==> src/rtl/mdu_pkg.sv <==
// Shared types and constants for the M-extension sequencer.
package mdu_pkg;

  typedef enum logic [2:0] {
    OP_MUL    = 3'b000,
    OP_MULH   = 3'b001,
    OP_MULHSU = 3'b010,
    OP_MULHU  = 3'b011,
    OP_DIV    = 3'b100,
    OP_DIVU   = 3'b101,
    OP_REM    = 3'b110,
    OP_REMU   = 3'b111
  } mdu_op_e;

  typedef enum logic [1:0] {
    ST_IDLE = 2'd0,
    ST_DIV  = 2'd1,
    ST_FIX  = 2'd2,
    ST_DONE = 2'd3
  } mdu_state_e;

  localparam int DIV_CNT_W = $clog2(32);

  // x/0 yields all-ones; x%0 yields the dividend itself.
  localparam logic [63:0] DIVZ_QUO     = '1;
  localparam logic        DIVZ_REM_IS_A = 1'b1;

endpackage

==> src/rtl/mdu_div_step.sv <==
// One combinational restoring-division step: shift in the next dividend bit, trial-subtract.
module mdu_div_step #(
  parameter int W = 32
) (
  input  logic [W-1:0] rem,
  input  logic [W-1:0] quo,
  input  logic [W-1:0] dvsr,
  output logic [W-1:0] rem_nxt,
  output logic [W-1:0] quo_nxt
);

  logic [W:0] shifted;
  logic [W:0] diff;

  always_comb begin
    shifted = {rem, quo[W-1]};
    diff    = shifted - {1'b0, dvsr};
    // Borrow out means the divisor did not fit: keep the shifted remainder.
    rem_nxt = diff[W] ? shifted[W-1:0] : diff[W-1:0];
    quo_nxt = {quo[W-2:0], ~diff[W]};
  end

endmodule

==> src/rtl/mdu_seq_ctrl.sv <==
// MUL/DIV sequencer: single-cycle multiply, WORD_WIDTH-step restoring divide.
// Define MDU_DIVREM_CACHE_EN to reuse the last divide result for repeated operands.
module mdu_seq_ctrl
  import mdu_pkg::*;
#(
  parameter int WORD_WIDTH = 32
) (
  input  logic                  clk,
  input  logic                  rst,
  input  logic                  start_i,
  input  logic [2:0]            op_i,
  input  logic [WORD_WIDTH-1:0] rs1_i,
  input  logic [WORD_WIDTH-1:0] rs2_i,
  input  logic                  kill_i,
  output logic                  ready_o,
  output logic                  valid_o,
  output logic [WORD_WIDTH-1:0] result_o,
  output logic                  stall_o
);

  localparam int W  = WORD_WIDTH;
  localparam int CW = $clog2(WORD_WIDTH);

  mdu_state_e  state;
  mdu_op_e     op;
  logic [CW-1:0] cnt;
  logic [W-1:0]  rem_q, quo_q, dvsr_q, rem_nxt, quo_nxt;
  logic          qneg_q, rneg_q, is_rem_q;

  assign op = mdu_op_e'(op_i);

  // Multiplier: sign-extend per op, keep the 2W-bit product.
  logic            mul_a_sgn, mul_b_sgn;
  logic [2*W-1:0]  mul_a, mul_b, prod;
  logic [W-1:0]    mul_res;

  always_comb begin
    mul_a_sgn = (op == OP_MULH) || (op == OP_MULHSU);
    mul_b_sgn = (op == OP_MULH);
    mul_a     = {{W{mul_a_sgn & rs1_i[W-1]}}, rs1_i};
    mul_b     = {{W{mul_b_sgn & rs2_i[W-1]}}, rs2_i};
    prod      = mul_a * mul_b;
    mul_res   = (op == OP_MUL) ? prod[W-1:0] : prod[2*W-1:W];
  end

  // Divide setup: DIV/REM use magnitudes, op_i[0] marks the unsigned forms.
  logic         div_sgn, is_rem, a_neg, b_neg;
  logic [W-1:0] a_mag, b_mag, q_fix, r_fix, divz_res;

  always_comb begin
    div_sgn  = ~op_i[0];
    is_rem   = op_i[1];
    a_neg    = div_sgn & rs1_i[W-1];
    b_neg    = div_sgn & rs2_i[W-1];
    a_mag    = a_neg ? -rs1_i : rs1_i;
    b_mag    = b_neg ? -rs2_i : rs2_i;
    q_fix    = qneg_q ? -quo_q : quo_q;
    r_fix    = rneg_q ? -rem_q : rem_q;
    divz_res = (is_rem && DIVZ_REM_IS_A) ? rs1_i : DIVZ_QUO[W-1:0];
  end

  mdu_div_step #(.W(W)) u_step (
    .rem     (rem_q),
    .quo     (quo_q),
    .dvsr    (dvsr_q),
    .rem_nxt (rem_nxt),
    .quo_nxt (quo_nxt)
  );

  logic         c_hit;
  logic [W-1:0] hit_res;

`ifdef MDU_DIVREM_CACHE_EN
  logic         accept, c_vld, c_sgn, sgn_q;
  logic [W-1:0] c_a, c_b, c_quo, c_rem, a_q, b_q;

  assign accept  = start_i && ready_o && !kill_i;
  assign c_hit   = c_vld && (c_sgn == div_sgn) && (c_a == rs1_i) && (c_b == rs2_i);
  assign hit_res = is_rem ? c_rem : c_quo;

  always_ff @(posedge clk) begin
    if (rst) begin
      c_vld <= 1'b0;
    end else if (kill_i) begin
      if (state == ST_DIV || state == ST_FIX) c_vld <= 1'b0;
    end else if (accept && !op_i[2]) begin
      c_vld <= 1'b0;
    end else if (state == ST_FIX) begin
      c_vld <= 1'b1;
      c_sgn <= sgn_q;
      c_a   <= a_q;
      c_b   <= b_q;
      c_quo <= q_fix;
      c_rem <= r_fix;
    end
    if (accept) begin
      a_q   <= rs1_i;
      b_q   <= rs2_i;
      sgn_q <= div_sgn;
    end
  end
`else
  assign c_hit   = 1'b0;
  assign hit_res = '0;
`endif

  always_ff @(posedge clk) begin
    if (rst) begin
      state    <= ST_IDLE;
      ready_o  <= 1'b1;
      valid_o  <= 1'b0;
      stall_o  <= 1'b0;
      result_o <= '0;
      cnt      <= '0;
    end else if (kill_i) begin
      state    <= ST_IDLE;
      ready_o  <= 1'b1;
      valid_o  <= 1'b0;
      stall_o  <= 1'b0;
      cnt      <= '0;
    end else begin
      valid_o <= 1'b0;
      case (state)
        ST_IDLE, ST_DONE: begin
          if (start_i) begin
            state   <= ST_DONE;
            ready_o <= 1'b1;
            valid_o <= 1'b1;
            stall_o <= 1'b0;
            if (!op_i[2])          result_o <= mul_res;
            else if (rs2_i == '0)  result_o <= divz_res;
            else if (c_hit)        result_o <= hit_res;
            else begin
              state    <= ST_DIV;
              ready_o  <= 1'b0;
              valid_o  <= 1'b0;
              stall_o  <= 1'b1;
              cnt      <= '0;
              rem_q    <= '0;
              quo_q    <= a_mag;
              dvsr_q   <= b_mag;
              qneg_q   <= a_neg ^ b_neg;
              rneg_q   <= a_neg;
              is_rem_q <= is_rem;
            end
          end else begin
            state <= ST_IDLE;
          end
        end
        ST_DIV: begin
          rem_q <= rem_nxt;
          quo_q <= quo_nxt;
          cnt   <= cnt + 1'b1;
          if (cnt == CW'(W - 1)) state <= ST_FIX;
        end
        ST_FIX: begin
          result_o <= is_rem_q ? r_fix : q_fix;
          state    <= ST_DONE;
          ready_o  <= 1'b1;
          valid_o  <= 1'b1;
          stall_o  <= 1'b0;
        end
        default: state <= ST_IDLE;
      endcase
    end
  end

endmodule
==> config.mk <==
export PLATFORM = ihp-sg13g2
export DESIGN_NAME = mdu_seq_ctrl
export DESIGN_NICKNAME = d
export VERILOG_FILES = /design/src/rtl/mdu_pkg.sv /design/src/rtl/mdu_div_step.sv /design/src/rtl/mdu_seq_ctrl.sv
export SDC_FILE = /design/constraint.sdc
export NUM_CORES = 2
export LEC_CHECK = 0
export BUFFER_PORTS_ARGS = -buffer_cell sg13g2_buf_4
export CAP_MARGIN = 20
export CELL_PAD_IN_SITES_DETAIL_PLACEMENT = 1
export CELL_PAD_IN_SITES_GLOBAL_PLACEMENT = 2
export CORE_UTILIZATION = 40
export CTS_CLUSTER_SIZE = 6
export DETAILED_ROUTE_END_ITERATION = 6
export GPL_ROUTABILITY_DRIVEN = 0
export PLACE_DENSITY_LB_ADDON = 0.1
export SLEW_MARGIN = 40
export SYNTH_ARGS = -nofsm -noshare
export SYNTH_HDL_FRONTEND = slang
export SYNTH_SLANG_ARGS = --single-unit
==> constraint.sdc <==
create_clock -name clk -period 6.2 [get_ports clk]
set_clock_uncertainty 0.05 [all_clocks]
set_input_delay 0 -clock clk [delete_from_list [all_inputs] [get_ports clk]]
set_output_delay 0 -clock clk [all_outputs]
set_load 0.005 [all_outputs]
==> out/summary.log <==
[grt] global-route wire length before repair 558500 microns
[clock_tree] buffer depth of the longest clock path 3
[floorplanning] FP Rows 146
[sta] Period minus WS final 5.847 ns
[floorplanning] initial core utilization 40.34%
[min_path] class of the most critical hold timing path input port to flip-flop
[route] Routed WL 389400 microns
[sta] transition time at the pin with the least slew margin 1.009 ns
[finish] Cell Count, Final, Fillers Out 11450
[grt] Metal4 global-route usage 0.6994%
[route] Starting DRT DRC Count 5000
[sta] final count of pins violating max slew 0
[place] Cell Count Post-Placement 11300
[setup_path] maximum fanout along the worst path 8
[grt] number of antenna violations at the first check in global routing 5
[setup_path] standard cell with the maximum stage delay on the critical path sg13g2_xor2_1
[setup_path] critical path type input port to flip-flop
[setup_path] Crit. End Element flip-flop
[synth] XOR/XNOR share of the synthesized area 27.30%
[sta] timing-limited maximum frequency 171.0 MHz
[synth] area share of and/or/nand/nor cells after synthesis 31.21%
[grt] vias in the first global route 73000
[route] First-pass DRT Iterations 5
[setup_path] delay of the slowest cell on the worst path 0.37 ns
[finish] total number of nets in the final design 11510
[setup_path] cell repeated most along the worst path sg13g2_xnor2_1
[setup_path] source of the critical timing path rs2_i[16]
[synth] synthesized area 0.1237 sq mm
[finish] commonest non-fill, non-tap cells in the layout 1873 x sg13g2_nand2_1, 1718 x sg13g2_xnor2_1, 1212 x sg13g2_o21ai_1, 866 x sg13g2_buf_1, 805 x sg13g2_nor2_1
[clock_tree] CTS H-tree depth 5
[clock_tree] number of clock sinks 141
[grt] total global routing overflow 0
[floorplanning] die height 591.2 microns
[place] post-detail-place hpwl 339800 microns
[place] count of buffers from port buffering 105
[sta] total of endpoints with negative setup slack in the final report 0
[grt] Metal3 usage in global routing 20.90%
[synth] most instantiated flip-flop cell in the synthesis netlist sg13g2_dfrbpq_1
[sta] post-route worst hold slack 0.06070 ns
[synth] Cell variety after synth 36
[finish] Fillers 24300
[status] run status finished, violations left
[synth] synthesized netlist cell count 11560
[sta] max-fanout violation count 3
[synth] mean instance size in the synthesized netlist 10.70 sq um
[min_path] Hold Crit Start kill_i
[status] violations in the final reports fanout limit
[grt] All-Layer GR Usage 13.69%
[grt] gr busiest metal Metal2
[place] pre-CTS WS -0.07559 ns
[synth] proportion of synthesized area in mux cells 0.7186%
[floorplanning] core area 0.3068 sq mm
[finish] most common cell after layout, fill and taps aside sg13g2_nand2_1
[clock_tree] number of buffers inserted during clock tree synthesis 49
[run] max capacitance violation total 0
[route] final antenna-violating net count 0
[floorplanning] chip width 591.2 microns
[route] wire length on Metal4 21420 microns
[route] per-cell via count in the routed design 6.586
[clock_tree] clock root buffer sg13g2_buf_16
[sta] Worst Setup Slack, final 0.3526 ns
[clock_tree] clock tree from TritonCTS built
[finish] area growth from synthesis to layout -1.373%
[floorplanning] overall die area 0.3495 sq mm
[synth] number of warnings reported in the yosys synthesis log 1
[setup_path] startpoint of the most critical register-to-register path quo_q[31]$_DFFE_PP_
[setup_path] Worst setup SP type input port
[sta] final period utilization 94.31%
[grt] largest net degree at the start of global routing 17
[setup_path] Req. time, crit path 6.32 ns
[route] residual DRC count 0
[sta] max_slew headroom 59.76%
[clock_tree] clock-pin transition on the worst setup and hold timing paths 0.02 ns
[route] sum of routed wire segments on Metal2 203800 microns
[floorplanning] number of well-tap cells placed 0
[route] average wire per standard cell 34.01 microns
[synth] total of flip-flops plus latches after synthesis 141
[synth] part of the Yosys area used for sequential elements 5.583%
[sta] number of hold-slack violations in the final timing report 0
[synth] fraction of the mapped netlist area in compound gates 21.34%
[route] DR WL Metal3 163800 microns
[floorplanning] io pins 106
[clock_tree] clock latency on the worst-skew pair 0.30 ns
[grt] global routing usage on Metal2 34.39%
[setup_path] arrival time at the worst endpoint 5.97 ns
[route] total vias in the final route 75390
[finish] fraction of layout instances using a drive strength above 1 3.766%
[synth] combinational family with the most area after synthesis simple AND/OR/NAND/NOR gates
## timing repair
action | 4_1_cts | 5_1_grt
endpoints found under the hold margin | 6 | 0
resized for setup | 0 | 15
endpoints found under the setup margin | 0 | 20
setup buffers | 0 | 83
hold buffers | 3 | 0
## path summary, 6_finish.rpt
| kind | end | slack (ns) | depth (start not counted) |
|---|---|---|---|
| setup / recovery | result_o[31]$_SDFFE_PP0P_ | 0.35 | 39 |
| hold / removal | quo_q[15]$_DFFE_PP_ | 0.06 | 4 |
| setup reg to reg | rem_q[3]$_SDFFCE_PN0P_ | 0.75 | 33 |
| hold reg to reg | dvsr_q[2]$_DFFE_PP_ | 0.24 | 2 |
## state kept, by name, indices dropped and copies added (netlist names)
register	cells
dvsr_q	32
result_o	32
quo_q	32
rem_q	32
stall_o	1
qneg_q	1
state	2
valid_o	1
rneg_q	1
is_rem_q	1
ready_o	1
cnt	5
## synthesized netlist by cell type (14+ instances only)
cell             number  area [sq um]
sg13g2_buf_16        14         635.0
sg13g2_nand3_1      199          1805
sg13g2_mux2_1        49         889.1
sg13g2_nand4_1      247          2689
sg13g2_buf_4        164          2380
sg13g2_buf_1        998          7243
sg13g2_and3_1        87          1105
sg13g2_a221oi_1     116          1684
sg13g2_and4_1        41         595.1
sg13g2_nor3_1       195          1769
sg13g2_inv_1        248          1350
sg13g2_xor2_1       609          8840
sg13g2_o21ai_1     1212         11000
sg13g2_a21o_1       284          3607
sg13g2_nor2b_1      159          1442
sg13g2_nand2b_1     226          2050
sg13g2_nand2_1     1873         13590
sg13g2_buf_8        155          3656
sg13g2_or4_1         18         261.3
sg13g2_or3_1         80          1016
sg13g2_nand3b_1      41         520.7
sg13g2_a21oi_1      726          6586
sg13g2_and2_1       306          2776
sg13g2_buf_2        205          1860
sg13g2_or2_1        261          2368
sg13g2_xnor2_1     1718         24940
sg13g2_nor4_1        44         479.0
sg13g2_nor2_1       806          5850
sg13g2_a22oi_1      311          3374
sg13g2_dfrbpq_1     141          6907
## through the flow
step	setup TNS, ns	utilization, %	cell area, sq um
6_report	0	39.78	122000
3_5_place_dp	-0.1823	38.76	118900
2_1_floorplan	0	-	124800
5_1_grt	-0.001489	39.78	122000
3_3_place_gp	-0.02463	38.76	118900
4_1_cts	0	39.52	121200
## layer usage
layer | share of wire [%] | vias up
Metal1 | - | 37430
Metal2 | 52 | 35760
Metal3 | 42 | 2184
Metal4 | 5.5 | 18
Metal5 | 0.091 | -
## area by class of cell
cell class	instances	area [sq um]	area share, %
clock inverters	13	70.76	0.05798
multi-input cells	9638	99730	81.72
repair buffers	1216	10730	8.790
inverters	248	1350	1.106
flip-flops and latches	141	6907	5.660
diodes	2	10.89	0.008921
clock buffers	49	2223	1.821
tie cells	141	1023	0.8385
## cells by family after synthesis
family                    count (synthesis)
and+or+nand+nor                        4602
AOI/OAI and AO/OA                      2660
xor gates and xnor gates               2327
buffers and inverters                  1784
DFF                                     141
muxes                                    49
other                                     1
## critical path: cells and delay by family
family,cells,cell delay (ns)
XOR/XNOR,10,1.95
buffers and inverters,10,1.60
AND/OR/NAND/NOR,9,1.16
AO/OA/AOI/OAI,9,1.08
multiplexers,1,0.15
Power is left out: the tool's default activity adds up to more than one toggle a clock period on the data nets, which glitch-free logic cannot reach.
